`config.mk`:
```
export PLATFORM = asap7
export DESIGN_NAME = mips_cpu_muldiv
export DESIGN_NICKNAME = d
export VERILOG_FILES = /design/src/rtl/mips_cpu_muldiv_pkg.sv /design/src/rtl/mips_cpu_muldiv_step.sv /design/src/rtl/mips_cpu_muldiv.sv
export SDC_FILE = /design/constraint.sdc
export NUM_CORES = 1
export LEC_CHECK = 0
export ABC_AREA = 1
export BUFFER_PORTS_ARGS = -buffer_cell BUFx2_ASAP7_75t_R
export CAP_MARGIN = 0
export CORE_MARGIN = 2.5
export CORE_UTILIZATION = 34
export CORNER = TC
export CTS_BUF_LIST = BUFx8_ASAP7_75t_R
export DETAILED_ROUTE_END_ITERATION = 10
export SYNTH_ARGS = -nofsm -noshare
export SYNTH_HDL_FRONTEND = slang
export SYNTH_SLANG_ARGS = --single-unit
```
`constraint.sdc`:
```
# times in ps, capacitances in fF
create_clock -name clk -period 370 [get_ports clk]
set_input_delay 111 -clock clk [delete_from_list [all_inputs] [get_ports clk]]
set_output_delay 111 -clock clk [all_outputs]
set_load 0.5 [all_outputs]
```
`src/rtl/mips_cpu_muldiv_pkg.sv`:
```
`default_nettype none
// ============================================================================
//  Module   : mips_cpu_muldiv_pkg
//  Brief    : Shared types and arithmetic helpers for the iterative MDU.
//  Revision : 1.0
// ============================================================================
package mips_cpu_muldiv_pkg;

    // Widest intermediate handled by the helpers (a full 2*WIDTH product, WIDTH <= 64)
    localparam int MDU_XMAX = 128;

    typedef enum logic [2:0] {
        MDU_MULT  = 3'd0,
        MDU_MULTU = 3'd1,
        MDU_DIV   = 3'd2,
        MDU_DIVU  = 3'd3,
        MDU_MTHI  = 3'd4,
        MDU_MTLO  = 3'd5,
        MDU_NOP6  = 3'd6,
        MDU_NOP7  = 3'd7
    } mdu_op_t;

    typedef enum logic [1:0] {
        ST_IDLE = 2'd0,
        ST_RUN  = 2'd1,
        ST_FIX  = 2'd2
    } mdu_state_t;

    // Two's-complement negation; callers zero-extend into and truncate out of MDU_XMAX bits
    function automatic logic [MDU_XMAX-1:0] neg_w(input logic [MDU_XMAX-1:0] v);
        return (~v) + {{(MDU_XMAX-1){1'b0}}, 1'b1};
    endfunction

    // Magnitude helper: negates v when its (caller-supplied) sign flag is set
    function automatic logic [MDU_XMAX-1:0] abs_w(input logic [MDU_XMAX-1:0] v, input logic neg);
        return neg ? neg_w(v) : v;
    endfunction

endpackage
`default_nettype wire

```
`src/rtl/mips_cpu_muldiv_step.sv`:
```
`default_nettype none
// ============================================================================
//  Module   : mips_cpu_muldiv_step
//  Brief    : One combinational MDU iteration retiring BITS_PER_CYCLE bits:
//             unsigned shift-add multiply or restoring divide.
//  Revision : 1.0
// ============================================================================
module mips_cpu_muldiv_step #(
    parameter int WIDTH          = 32,
    parameter int BITS_PER_CYCLE = 1
) (
    input  logic             is_div_i,   // 1: divide step, 0: multiply step
    input  logic [WIDTH-1:0] acc_i,      // product high half / partial remainder
    input  logic [WIDTH-1:0] mq_i,       // multiplier / dividend, shifting out
    input  logic [WIDTH-1:0] opnd_i,     // multiplicand / divisor magnitude
    output logic [WIDTH-1:0] acc_o,
    output logic [WIDTH-1:0] mq_o
);

    // Unrolled chain of single-bit steps; mq collects product low bits or quotient bits
    always_comb begin
        logic [WIDTH:0]   sum;
        logic [WIDTH+1:0] diff;
        logic [WIDTH-1:0] acc;
        logic [WIDTH-1:0] mq;
        acc  = acc_i;
        mq   = mq_i;
        sum  = '0;
        diff = '0;
        for (int i = 0; i < BITS_PER_CYCLE; i++) begin
            if (is_div_i) begin
                // Remainder stays below the divisor (or below 2^WIDTH for a zero
                // divisor), so a non-negative trial always fits in WIDTH bits.
                diff = {1'b0, acc, mq[WIDTH-1]} - {2'b00, opnd_i};
                if (!diff[WIDTH+1]) begin
                    acc = diff[WIDTH-1:0];
                end else begin
                    acc = {acc[WIDTH-2:0], mq[WIDTH-1]};
                end
                mq = {mq[WIDTH-2:0], ~diff[WIDTH+1]};
            end else begin
                sum = {1'b0, acc} + (mq[0] ? {1'b0, opnd_i} : {(WIDTH+1){1'b0}});
                acc = sum[WIDTH:1];
                mq  = {sum[0], mq[WIDTH-1:1]};
            end
        end
        acc_o = acc;
        mq_o  = mq;
    end

endmodule
`default_nettype wire

```
`src/rtl/mips_cpu_muldiv.sv`:
```
`default_nettype none
// ============================================================================
//  Module   : mips_cpu_muldiv
//  Brief    : Iterative MULT/MULTU/DIV/DIVU unit with architectural HI/LO,
//             plus MTHI/MTLO writes. Magnitude datapath with final sign fix.
//  Revision : 1.0
// ============================================================================
module mips_cpu_muldiv
    import mips_cpu_muldiv_pkg::*;
#(
    parameter int WIDTH          = 32,
    parameter int BITS_PER_CYCLE = 1
) (
    input  logic             clk,
    input  logic             reset_n,
    input  logic             start,
    input  logic [2:0]       op,
    input  logic [WIDTH-1:0] a,
    input  logic [WIDTH-1:0] b,
    output logic             busy,
    output logic             done,
    output logic [WIDTH-1:0] hi,
    output logic [WIDTH-1:0] lo
);

    localparam int ITER = WIDTH / BITS_PER_CYCLE;
    localparam int CW   = $clog2(ITER + 1);
    localparam int W2   = 2 * WIDTH;

    localparam logic [CW-1:0] C_ITER = CW'(ITER);
    localparam logic [CW-1:0] C_ONE  = CW'(1);

    localparam logic [1:0] S_IDLE = ST_IDLE;
    localparam logic [1:0] S_RUN  = ST_RUN;
    localparam logic [1:0] S_FIX  = ST_FIX;

    logic [1:0]       state_q, state_d;
    logic [CW-1:0]    cnt_q, cnt_d;
    logic [WIDTH-1:0] acc_q, acc_d;
    logic [WIDTH-1:0] mq_q, mq_d;
    logic [WIDTH-1:0] opnd_q, opnd_d;
    logic             is_div_q, is_div_d;
    logic             neg_lo_q, neg_lo_d;   // product sign, or quotient sign
    logic             neg_hi_q, neg_hi_d;   // remainder sign (dividend sign)
    logic [WIDTH-1:0] hi_q, hi_d;
    logic [WIDTH-1:0] lo_q, lo_d;
    logic             done_q, done_d;

    mdu_op_t          w_op;
    logic             w_op_div;
    logic             w_op_signed;
    logic             w_sa;
    logic             w_sb;
    logic [WIDTH-1:0] w_mag_a;
    logic [WIDTH-1:0] w_mag_b;
    logic [WIDTH-1:0] w_step_acc;
    logic [WIDTH-1:0] w_step_mq;
    logic [W2-1:0]    w_prod_fix;
    logic [WIDTH-1:0] w_quo_fix;
    logic [WIDTH-1:0] w_rem_fix;

    assign w_op        = mdu_op_t'(op);
    assign w_op_div    = (w_op == MDU_DIV)  || (w_op == MDU_DIVU);
    assign w_op_signed = (w_op == MDU_MULT) || (w_op == MDU_DIV);
    assign w_sa        = w_op_signed & a[WIDTH-1];
    assign w_sb        = w_op_signed & b[WIDTH-1];

    // Unsigned WIDTH-bit magnitudes; the most-negative value maps exactly to 2^(WIDTH-1)
    assign w_mag_a = WIDTH'(abs_w(MDU_XMAX'(a), w_sa));
    assign w_mag_b = WIDTH'(abs_w(MDU_XMAX'(b), w_sb));

    // Sign-corrected results applied in FIX
    assign w_prod_fix = W2'(abs_w(MDU_XMAX'({acc_q, mq_q}), neg_lo_q));
    assign w_quo_fix  = WIDTH'(abs_w(MDU_XMAX'(mq_q), neg_lo_q));
    assign w_rem_fix  = WIDTH'(abs_w(MDU_XMAX'(acc_q), neg_hi_q));

    mips_cpu_muldiv_step #(
        .WIDTH          (WIDTH),
        .BITS_PER_CYCLE (BITS_PER_CYCLE)
    ) u_step (
        .is_div_i (is_div_q),
        .acc_i    (acc_q),
        .mq_i     (mq_q),
        .opnd_i   (opnd_q),
        .acc_o    (w_step_acc),
        .mq_o     (w_step_mq)
    );

    // Next-state: accept requests in IDLE, iterate in RUN, sign-fix and write HI/LO in FIX
    always_comb begin
        state_d  = state_q;
        cnt_d    = cnt_q;
        acc_d    = acc_q;
        mq_d     = mq_q;
        opnd_d   = opnd_q;
        is_div_d = is_div_q;
        neg_lo_d = neg_lo_q;
        neg_hi_d = neg_hi_q;
        hi_d     = hi_q;
        lo_d     = lo_q;
        done_d   = 1'b0;
        case (state_q)
            S_IDLE: begin
                if (start) begin
                    case (w_op)
                        MDU_MULT, MDU_MULTU, MDU_DIV, MDU_DIVU: begin
                            state_d  = S_RUN;
                            cnt_d    = C_ITER;
                            acc_d    = '0;
                            is_div_d = w_op_div;
                            if (w_op_div) begin
                                mq_d     = w_mag_a;
                                opnd_d   = w_mag_b;
                                // Divide-by-zero keeps the all-ones quotient unnegated
                                neg_lo_d = (w_sa ^ w_sb) && (b != '0);
                                neg_hi_d = w_sa;
                            end else begin
                                mq_d     = w_mag_b;
                                opnd_d   = w_mag_a;
                                neg_lo_d = w_sa ^ w_sb;
                                neg_hi_d = 1'b0;
                            end
                        end
                        MDU_MTHI: hi_d = a;
                        MDU_MTLO: lo_d = a;
                        default:  ;
                    endcase
                end
            end
            S_RUN: begin
                acc_d = w_step_acc;
                mq_d  = w_step_mq;
                cnt_d = cnt_q - C_ONE;
                if (cnt_q == C_ONE) begin
                    state_d = S_FIX;
                end
            end
            S_FIX: begin
                if (is_div_q) begin
                    hi_d = w_rem_fix;
                    lo_d = w_quo_fix;
                end else begin
                    {hi_d, lo_d} = w_prod_fix;
                end
                done_d  = 1'b1;
                state_d = S_IDLE;
            end
            default: state_d = S_IDLE;
        endcase
    end

    // State and datapath registers; reset aborts any op in flight
    always_ff @(posedge clk or negedge reset_n) begin
        if (!reset_n) begin
            state_q  <= S_IDLE;
            cnt_q    <= '0;
            acc_q    <= '0;
            mq_q     <= '0;
            opnd_q   <= '0;
            is_div_q <= 1'b0;
            neg_lo_q <= 1'b0;
            neg_hi_q <= 1'b0;
            hi_q     <= '0;
            lo_q     <= '0;
            done_q   <= 1'b0;
        end else begin
            state_q  <= state_d;
            cnt_q    <= cnt_d;
            acc_q    <= acc_d;
            mq_q     <= mq_d;
            opnd_q   <= opnd_d;
            is_div_q <= is_div_d;
            neg_lo_q <= neg_lo_d;
            neg_hi_q <= neg_hi_d;
            hi_q     <= hi_d;
            lo_q     <= lo_d;
            done_q   <= done_d;
        end
    end

    assign busy = (state_q != S_IDLE);
    assign done = done_q;
    assign hi   = hi_q;
    assign lo   = lo_q;

endmodule
`default_nettype wire
```
==> results of run 1 <==
## critical path, stage by stage, from the launching register on
cell         delay (ps)
DFFASRHQNx1          86
NAND2x1              35
NAND2x2              17
NOR2x2               19
INVx2                 9
OAI21x1              14
INVx1                13
NAND2x1              17
AOI21x1              15
OAI21x1              22
BUFx6f               28
BUFx12f              23
OAI21x1              13
AOI21x1              30
NOR2x1               17
OAI21x1              14
## area by class of cell
| class | count | area share |
|---|---|---|
| clock inverters | 13 | 0.00833 |
| multi-input cells | 1994 | 0.548 |
| tie cells | 172 | 0.0190 |
| well taps | 276 | 0.0203 |
| flip-flops and latches | 172 | 0.165 |
| repair buffers | 793 | 0.185 |
| clock buffers | 19 | 0.00840 |
| inverters | 402 | 0.0468 |
## per-layer routing
| layer | share of wire | up-vias | track usage |
|---|---|---|---|
| M1 | - | 10400 | - |
| M2 | 0.37 | 15800 | 0.248 |
| M3 | 0.45 | 2143 | 0.197 |
| M4 | 0.16 | 175 | 0.0485 |
| M5 | 0.021 | 6 | 0.0167 |
| M6 | 0.00027 | 2 | 0 |
| M7 | 0.000091 | - | 0 |
## stage by stage
step / total power, µW / hold slack, ps / TNS (ps) / setup WS, ps
detailed placement: 8470 / 57.2 / -1690 / -35.2
finish: 9420 / 47.4 / -700 / -25.2
floorplan: 6370 / 54.8 / -150 / -29.1
global placement: 8450 / 56.8 / -1585 / -31.7
global route: 9740 / 48.6 / -1057 / -31.5
CTS: 9250 / 49.5 / -324 / -17.6
## registers in the layout, summed over array words and instances (netlist names)
signal / cells
cnt_q: 6
acc_q: 32
done: 1
lo: 32
hi: 32
opnd_q: 32
mq_q: 32
neg_lo_q: 1
state_q: 2
is_div_q: 1
neg_hi_q: 1
## where the power goes
group,internal (µW),leakage [µW],switching [µW]
sequential,965,0.0301,281
clock,203,0.00678,267
combinational,3680,0.292,4030
total,4840,0.329,4580
## cell usage after synthesis (5+ instances only)
cell type | instances | area [µm²]
INVx1 | 375 | 16.4
NOR2x2 | 26 | 3.79
BUFx2 | 96 | 7.00
INVx3 | 5 | 0.365
OR2x2 | 8 | 0.700
OR4x1 | 10 | 1.02
NOR2x1 | 272 | 23.8
XOR2x2 | 123 | 19.7
INVx2 | 20 | 1.17
AND5x1 | 6 | 0.700
NAND2x1 | 231 | 20.2
AO221x1 | 38 | 5.54
AO21x1 | 283 | 24.8
AND4x1 | 18 | 1.84
OAI21x1 | 268 | 31.3
BUFx6f | 9 | 1.31
AOI21x1 | 169 | 19.7
OR3x1 | 42 | 3.67
AND3x1 | 77 | 6.74
XNOR2x1 | 5 | 0.875
BUFx3 | 19 | 1.66
DFFASRHQNx1 | 172 | 65.2
NOR3x1 | 9 | 1.44
AND2x2 | 142 | 12.4
BUFx4f | 6 | 0.700
NAND2x2 | 39 | 5.69
OAI22x1 | 21 | 3.06
OA21x2 | 83 | 8.47
NAND3x1 | 37 | 5.93
XNOR2x2 | 18 | 2.89
AOI22x1 | 13 | 1.90
AO22x1 | 5 | 0.656
OA22x2 | 22 | 3.21
OR3x2 | 5 | 0.510
## worst max path at each step
stage,from,endpoint,slack [ps],cells past startpoint
after detailed placement,a[0],mq_q[19]$_DFFE_PN0P_,-35,13
after floorplan,mq_q[0]$_DFFE_PN0P_,acc_q[17]$_DFFE_PN0P_,-29,15
after global routing,acc_q[14]$_DFFE_PN0P_,acc_q[17]$_DFFE_PN0P_,-32,15
after global placement,mq_q[0]$_DFFE_PN0P_,acc_q[28]$_DFFE_PN0P_,-32,14
after CTS,mq_q[0]$_DFFE_PN0P_,acc_q[25]$_DFFE_PN0P_,-18,15
final,acc_q[14]$_DFFE_PN0P_,acc_q[17]$_DFFE_PN0P_,-25,15
## logic make-up (layout without fill, tap and decap cells)
family | after synthesis | in the layout
other | 1 | 172
flip-flops | 172 | 172
XOR/XNOR | 148 | 148
buffers and inverters | 538 | 1227
AND/OR/NAND/NOR | 927 | 927
adder cells (fa/ha/maj) | 6 | 6
AO/OA/AOI/OAI | 913 | 913
## timing repair
item	CTS	global route
resized for setup	73	24
pin swaps	95	41
endpoints found under the setup margin	53	61
hold buffers	0	0
setup buffers	33	13
cloned	4	1
==> impl_metrics.tcl, run 1 <==
set metrics [dict create \
    final_common_cell "BUFx3" \
    ys_async_sr_fraction 1.00 \
    ys.flop_type "DFFASRHQNx1" \
    grt_max_degree 62 \
    rrSetupSlack_ps -25 \
    synthCells 2705 \
    cts_sinks 172 \
    outcome "finished, violations left" \
    synth.distinct_cells 49 \
    dr.pass1.iters 4 \
    tightestPinTransition_ps 189 \
    vias 28500 \
    initial_core_util 0.346 \
    ir_drop_v 0.00877 \
    relSlewSlack 0.411 \
    chipHeight_um 35.2 \
    yosysSeqAreaShare 0.211 \
    min_path_type "primary input to async pin" \
    synth_comb_area_leader "compound AO/OA/AOI/OAI gates" \
    finalSetupViolCount 52 \
    r2r-start "acc_q[14]$_DFFE_PN0P_" \
    rows 110 \
    r2r-end "acc_q[17]$_DFFE_PN0P_" \
    violations "negative setup slack" \
    period_needed_ps 395 \
    dieArea_um2 1240 \
    synth_seq_cells 172 \
    clockBufferDepth 2 \
    dp_hpwl_um 9380 \
    finalInstanceArea_um2 396 \
    start_kind "flip-flop" \
    synth_xor_area_frac 0.0771 \
    drive_gt1_frac 0.391 \
    fin_skew_ps 8.56 \
    grt_pass1_wl_um 15500 \
    cp-end-kind "flip-flop" \
    overflow 0 \
    cp.required_ps 426 \
    synthAdderAreaFrac 0.00302 \
    syn_avg_cell_area_um2 0.114 \
    gp_congestion 0.633 \
    drt_drc_violations_left 0 \
    power.density_nw_per_um2 23800 \
    synth_area_um2 309 \
    utilization 0.443 \
    htreeDepth 4 \
    place_area_um2 379 \
    synth-simple-area-share 0.288 \
    layout_common_cells "BUFx3, INVx1, AO21x1" \
    p_leak_uw 0.329 \
    syn_to_final_growth_pct 28.0 \
    crit_type "flip-flop to flip-flop" \
    rsz0062_at_grt "yes" \
    fp.coreArea_um2 893 \
    placedCellCount 3760 \
    grt_pass1_vias 24000 \
    hold_violations 0 \
    initialDrtViolationCount 500 \
    timing.fmax_ghz 2.53 \
    drt-total-wl_um 11000 \
    crit_arrival_ps 451 \
    cts_made_buffers 17 \
    yosys_warnings 1 \
    wl_m4_um 1740 \
    num_io_pins 136 \
    slew_viol_final 0 \
    layout.cells.non_filler 3841 \
    fillCellCount 4896 \
    vias_per_cell 7.42 \
    synth_compound_area_frac 0.324 \
    r2r_cells 15 \
    dieWidth_um 35.2 \
    cts-root-buf "BUFx8" \
    fin_ws_ps -25.2 \
    seqCellArea_um2 65.2 \
    portBuffers 135 \
    fin_crit_sh 1.07 \
    cp_max_fo 14 \
    ant_nets 0 \
    multi_input_area_um2 217 \
    cts_tree "done" \
    maxCapViolCount 0 \
    nNetsFinal 3624 \
    cts.clk_slew.worst_paths_ps 22 \
    wl_m3_um 5000 \
    clk_latency_ps 74 \
    antenna_cells 0 \
    grt_usage 0.105 \
    wire_per_inst_um 2.87 \
    wl_m2_um 4040 \
]
Note: power is estimated with default switching activity, not from simulation.
==> run 2, diff against run 1 <==
- CORE_ASPECT_RATIO: not set -> 1.5
==> run 2 against run 1 <==
The flow still finishes with violations (negative setup slack). Clock power shrank 5.7%. Cell area fell by 0.13%. Clock skew fell by 1.4 ps. Sequential power about the same. First-iteration DRC count is 7.4% lower. Maximum frequency fell by 1.9%. Sequential cell count is the same. Via count decreased by 1.7%.
==> impl_metrics.tcl, run 2 (same netlist as run 1, synthesis figures left out) <==
set metrics [dict create \
    outcome "finished, violations left" \
    violations "negative setup slack" \
    multi_input_area_um2 217 \
    cts_made_buffers 17 \
    vias_per_cell 7.27 \
    cts_tree "done" \
    maxCapViolCount 0 \
    timing.fmax_ghz 2.48 \
    fillCellCount 4916 \
    fin_skew_ps 7.12 \
    drt-total-wl_um 10900 \
    cp-end-kind "flip-flop" \
    r2r-start "mq_q[0]$_DFFE_PN0P_" \
    rsz0062_at_grt "yes" \
    num_io_pins 136 \
    antenna_cells 0 \
    dp_hpwl_um 9230 \
    clk_latency_ps 74 \
    cts-root-buf "BUFx8" \
    rrSetupSlack_ps -33 \
    clkPwrFrac 0.047 \
    drive_gt1_frac 0.391 \
    grt_usage 0.104 \
    fin_ws_ps -32.8 \
    power.switching_uw 4520 \
    min_path_type "primary input to async pin" \
    layout_common_cells "BUFx3, INVx1, AO21x1" \
    tightestPinTransition_ps 194 \
    chipHeight_um 41.9 \
    drt_drc_violations_left 0 \
    cts.clk_slew.worst_paths_ps 20 \
    p_seq_frac 0.133 \
    final_common_cell "BUFx3" \
    fp.coreArea_um2 902 \
    p_leak_uw 0.329 \
    period_needed_ps 403 \
    wire_per_inst_um 2.83 \
    slew_viol_final 0 \
    max_stage_delay_ps 61 \
    r2r-end "acc_q[15]$_DFFE_PN0P_" \
    gp_congestion 0.642 \
    start_kind "flip-flop" \
    cp.required_ps 420 \
    hold_violations 0 \
    fin_crit_sh 1.09 \
    p_int_uw 4870 \
    hold_ws_ps 46.1 \
    vias 28000 \
    dr.pass1.iters 4 \
    initialDrtViolationCount 463 \
    dieWidth_um 29.6 \
    htreeDepth 4 \
    initial_core_util 0.343 \
    syn_to_final_growth_pct 27.8 \
    dieArea_um2 1240 \
    utilization 0.438 \
    finalSetupViolCount 64 \
    portBuffers 135 \
    crit_arrival_ps 452 \
    cp_top_family "compound AO/OA/AOI/OAI gates" \
    nNetsFinal 3641 \
    path_cells "BUFx6f -> BUFx10 -> OR3x2 -> BUFx3 -> AO21x1 -> INVx2 -> AOI21x1 -> BUFx3 -> OAI21x1 -> AO21x1 -> BUFx3 -> AOI21x1 -> AO21x1 -> OAI22x1" \
    p_total_uw 9380 \
    cp_slowest_cell "DFFASRHQNx1" \
    path_buf_inv 6 \
    ir_drop_v 0.00665 \
    rows 136 \
    cts-hold-fix-buffers 0 \
    grt_pass1_wl_um 15400 \
    cts_sinks 172 \
    overflow 0 \
    power.density_nw_per_um2 23700 \
    grt_pass1_vias 25000 \
    relSlewSlack 0.394 \
    cp_max_fo 20 \
    switching_share 0.481 \
    grt_max_degree 59 \
    crit_type "flip-flop to flip-flop" \
    clockBufferDepth 2 \
    seqCellArea_um2 65.2 \
    power_frac_comb 0.819 \
    ant_nets 0 \
    r2r_cells 14 \
]
run 2: changes by cell type in the layout (fill, tap and decap cells not counted), sizes merged:
cell     delta
BUF        +18
CKINVDC     -5
INV         +4
run 2: power by group through the flow:
stage | Sequential [µW] | Combinational [µW] | Clock [µW]
6_report | 1250 | 7690 | 443
5_1_grt | 1270 | 7950 | 463
4_1_cts | 1250 | 7580 | 447
3_5_place_dp | 1260 | 7310 | 0
3_3_place_gp | 1260 | 7290 | 0
2_1_floorplan | 1210 | 5160 | 0
run 2: how the worst max path moves through the flow:
stage	startpoint	to	slack (ps)	cells past startpoint
floorplan	mq_q[0]$_DFFE_PN0P_	acc_q[17]$_DFFE_PN0P_	-29	15
global placement	mq_q[0]$_DFFE_PN0P_	acc_q[27]$_DFFE_PN0P_	-35	13
detailed placement	mq_q[0]$_DFFE_PN0P_	acc_q[27]$_DFFE_PN0P_	-37	13
CTS	mq_q[0]$_DFFE_PN0P_	acc_q[15]$_DFFE_PN0P_	-23	14
global route	mq_q[0]$_DFFE_PN0P_	acc_q[17]$_DFFE_PN0P_	-42	15
finish	mq_q[0]$_DFFE_PN0P_	acc_q[15]$_DFFE_PN0P_	-33	14
run 2: final cells by class:
class | instances | area share
tie cells | 172 | 0.0190
clock inverters | 12 | 0.00476
multi-input cells | 1994 | 0.548
inverters | 402 | 0.0466
repair buffers | 810 | 0.188
well taps | 272 | 0.0201
flip-flops and latches | 172 | 0.165
clock buffers | 20 | 0.00886
run 2: worst reg2reg max path, stage by stage, from the launching register on:
cell	delay, ps
DFFASRHQNx1	61
BUFx6f	26
BUFx10	28
OR3x2	52
BUFx3	22
AO21x1	26
INVx2	13
AOI21x1	15
BUFx3	23
OAI21x1	17
AO21x1	23
BUFx3	19
AOI21x1	9
AO21x1	33
OAI22x1	15
run 2: repair_timing:
action | CTS | global route
pin swaps | 62 | 43
endpoints found under the setup margin | 65 | 74
resized for setup | 51 | 24
gates cloned | 5 | 0
setup buffers | 32 | 7
run 2: metrics by stage:
stage | setup TNS (ps) | setup WS (ps) | instances | cell area [µm²]
global route | -1483 | -41.5 | 3854 | 395
detailed placement | -2109 | -37.2 | 3778 | 382
finish | -912 | -32.8 | 3854 | 395
CTS | -499 | -22.7 | 3847 | 393
floorplan | -150 | -29.1 | 2876 | 317
global placement | -1918 | -34.8 | 3778 | 382
run 2: layer usage:
metal  wire length (µm)  track usage  share of wire  vias up
M7                    0            0              0        -
M6                    0            0              0        0
M5                  628       0.0393          0.058        2
M4                  920       0.0235          0.084      234
M3                 6110        0.246           0.56     1595
M2                 3240        0.188           0.30    15700
M1                    -            -              -    10400
==> run 3, diff against run 2 <==
- CORE_UTILIZATION: 34 -> 58
- PLACE_DENSITY: not set -> 0.81
==> run 3 against run 2 <==
The run still ends with negative setup slack unresolved. Largest power group unchanged. Core utilization up 31 points. Sequential power about the same. Maximum frequency down 3.5%. Cell area down 1.7%. Critical endpoint is now acc_q[26]$_DFFE_PN0P_.
==> impl_metrics.tcl, run 3 (same netlist as run 1, synthesis figures left out) <==
set metrics [dict create \
    crit_arrival_ps 467 \
    tightestPinTransition_ps 189 \
    fp.coreArea_um2 523 \
    layout_common_cells "BUFx3, INVx1, AO21x1" \
    syn_to_final_growth_pct 25.6 \
    hold_violations 0 \
    grt_pass1_vias 26900 \
    fin_ws_ps -47.3 \
    p_total_uw 9250 \
    p_leak_uw 0.323 \
    ant_nets 0 \
    utilization 0.743 \
    power.density_nw_per_um2 23800 \
    antenna_cells 0 \
    timing.fmax_ghz 2.40 \
    nNetsFinal 3590 \
    cts-root-buf "BUFx8" \
    initial_core_util 0.592 \
    min_path_type "primary input to async pin" \
    cp_max_fo 18 \
    dieWidth_um 23.9 \
    rows 103 \
    chipHeight_um 33.3 \
    htreeDepth 4 \
    initialDrtViolationCount 684 \
    dieArea_um2 794 \
    violations "negative setup slack" \
    tns_ps -1698 \
    cp.required_ps 420 \
    portBuffers 135 \
    rsz0062_at_grt "yes" \
    final_common_cell "BUFx3" \
    gp_congestion 0.717 \
    grt_usage 0.154 \
    drt-total-wl_um 10400 \
    num_io_pins 136 \
    drive_gt1_frac 0.384 \
    dr.pass1.iters 4 \
    rrSetupSlack_ps -47 \
    overflow 0 \
    start_kind "flip-flop" \
    place_area_um2 373 \
    cts_sinks 172 \
    outcome "finished, violations left" \
    cp-end-kind "flip-flop" \
    crit_type "flip-flop to flip-flop" \
    finalSetupViolCount 76 \
    drt_drc_violations_left 0 \
    grt_max_degree 64 \
    dp_hpwl_um 8620 \
    wire_per_inst_um 2.79 \
    clk_latency_ps 73 \
    cts_made_buffers 17 \
    finalInstanceArea_um2 388 \
    maxCapViolCount 0 \
    slew_viol_final 0 \
    ir_drop_v 0.0103 \
    relSlewSlack 0.410 \
    fin_crit_sh 1.13 \
    vias_per_cell 7.78 \
    cts.clk_slew.worst_paths_ps 21 \
    vias 29100 \
    cts_tree "done" \
    fin_skew_ps 6.15 \
    clockBufferDepth 2 \
    period_needed_ps 417 \
    grt_pass1_wl_um 15100 \
    hold_ws_ps 44.1 \
]
[run 3: per-layer routing]
| metal | wire, µm | track usage | vias to the layer above | share of wire |
|---|---|---|---|---|
| M3 | 5370 | 0.332 | 2727 | 0.51 |
| M6 | 7 | 0.000310 | 16 | 0.00067 |
| M7 | 89 | 0.00996 | - | 0.0085 |
| M4 | 1400 | 0.0421 | 450 | 0.13 |
| M2 | 2560 | 0.273 | 15500 | 0.24 |
| M1 | - | - | 10300 | - |
| M5 | 1010 | 0.0946 | 21 | 0.097 |
[run 3: per-stage QoR]
| step | cells | worst slack [ps] |
|---|---|---|
| final | 3737 | -47.3 |
| after global routing | 3737 | -51.6 |
| after floorplan | 2876 | -29.1 |
| after CTS | 3717 | -32.9 |
| after detailed placement | 3644 | -42.9 |
| after global placement | 3644 | -31.4 |
[run 3: worst max-delay path, stage by stage (launching register included)]
cell and delay, ps:
DFFASRHQNx1 70, BUFx3 32, BUFx12f 24, NOR2x2 13, XOR2x2 39, INVx3 12, NOR2x2 14, INVx3 14
NOR2x2 15, INVx2 14, NOR2x1 15, OAI21x1 20, OAI21x1 23, BUFx3 22, OAI21x1 10, NOR2x1 20
NOR2x1 14, OAI21x1 13
[run 3: worst paths after layout]
check	cells after the start	to	start
hold / removal	1	opnd_q[2]$_DFFE_PN0P_	reset_n
setup reg to reg	17	acc_q[26]$_DFFE_PN0P_	mq_q[0]$_DFFE_PN0P_
max in group asynchronous	2	hi[0]$_DFFE_PN0P_	reset_n
min in group clk	1	lo[17]$_DFFE_PN0P_	lo[17]$_DFFE_PN0P_
setup / recovery	17	acc_q[26]$_DFFE_PN0P_	mq_q[0]$_DFFE_PN0P_
hold reg to reg	1	lo[17]$_DFFE_PN0P_	lo[17]$_DFFE_PN0P_
[run 3: report_power, final]
group          total, µW  leakage [µW]  switching (µW)  internal, µW
sequential          1270        0.0301             300           965
clock                449       0.00643             264           186
combinational       7530         0.286            3970          3570
total               9250         0.323            4530          4720
[run 3: final cells by class]
class                      count  area, µm²
sequential                   172       65.2
timing repair buffer         759       68.8
inverter                     402       18.5
tie                          172       7.52
tap                          206       6.01
clock inverter                15       2.55
multi-input combinational   1994        217
fill                        2339        134
clock buffer                  17       2.97
[run 3: timing repair]
item,4_1_cts,5_1_grt
endpoints found under the setup margin,64,79
setup buffers,37,25
cloned,5,0
hold buffers,0,0
resized for setup,51,22
pin swaps,61,58
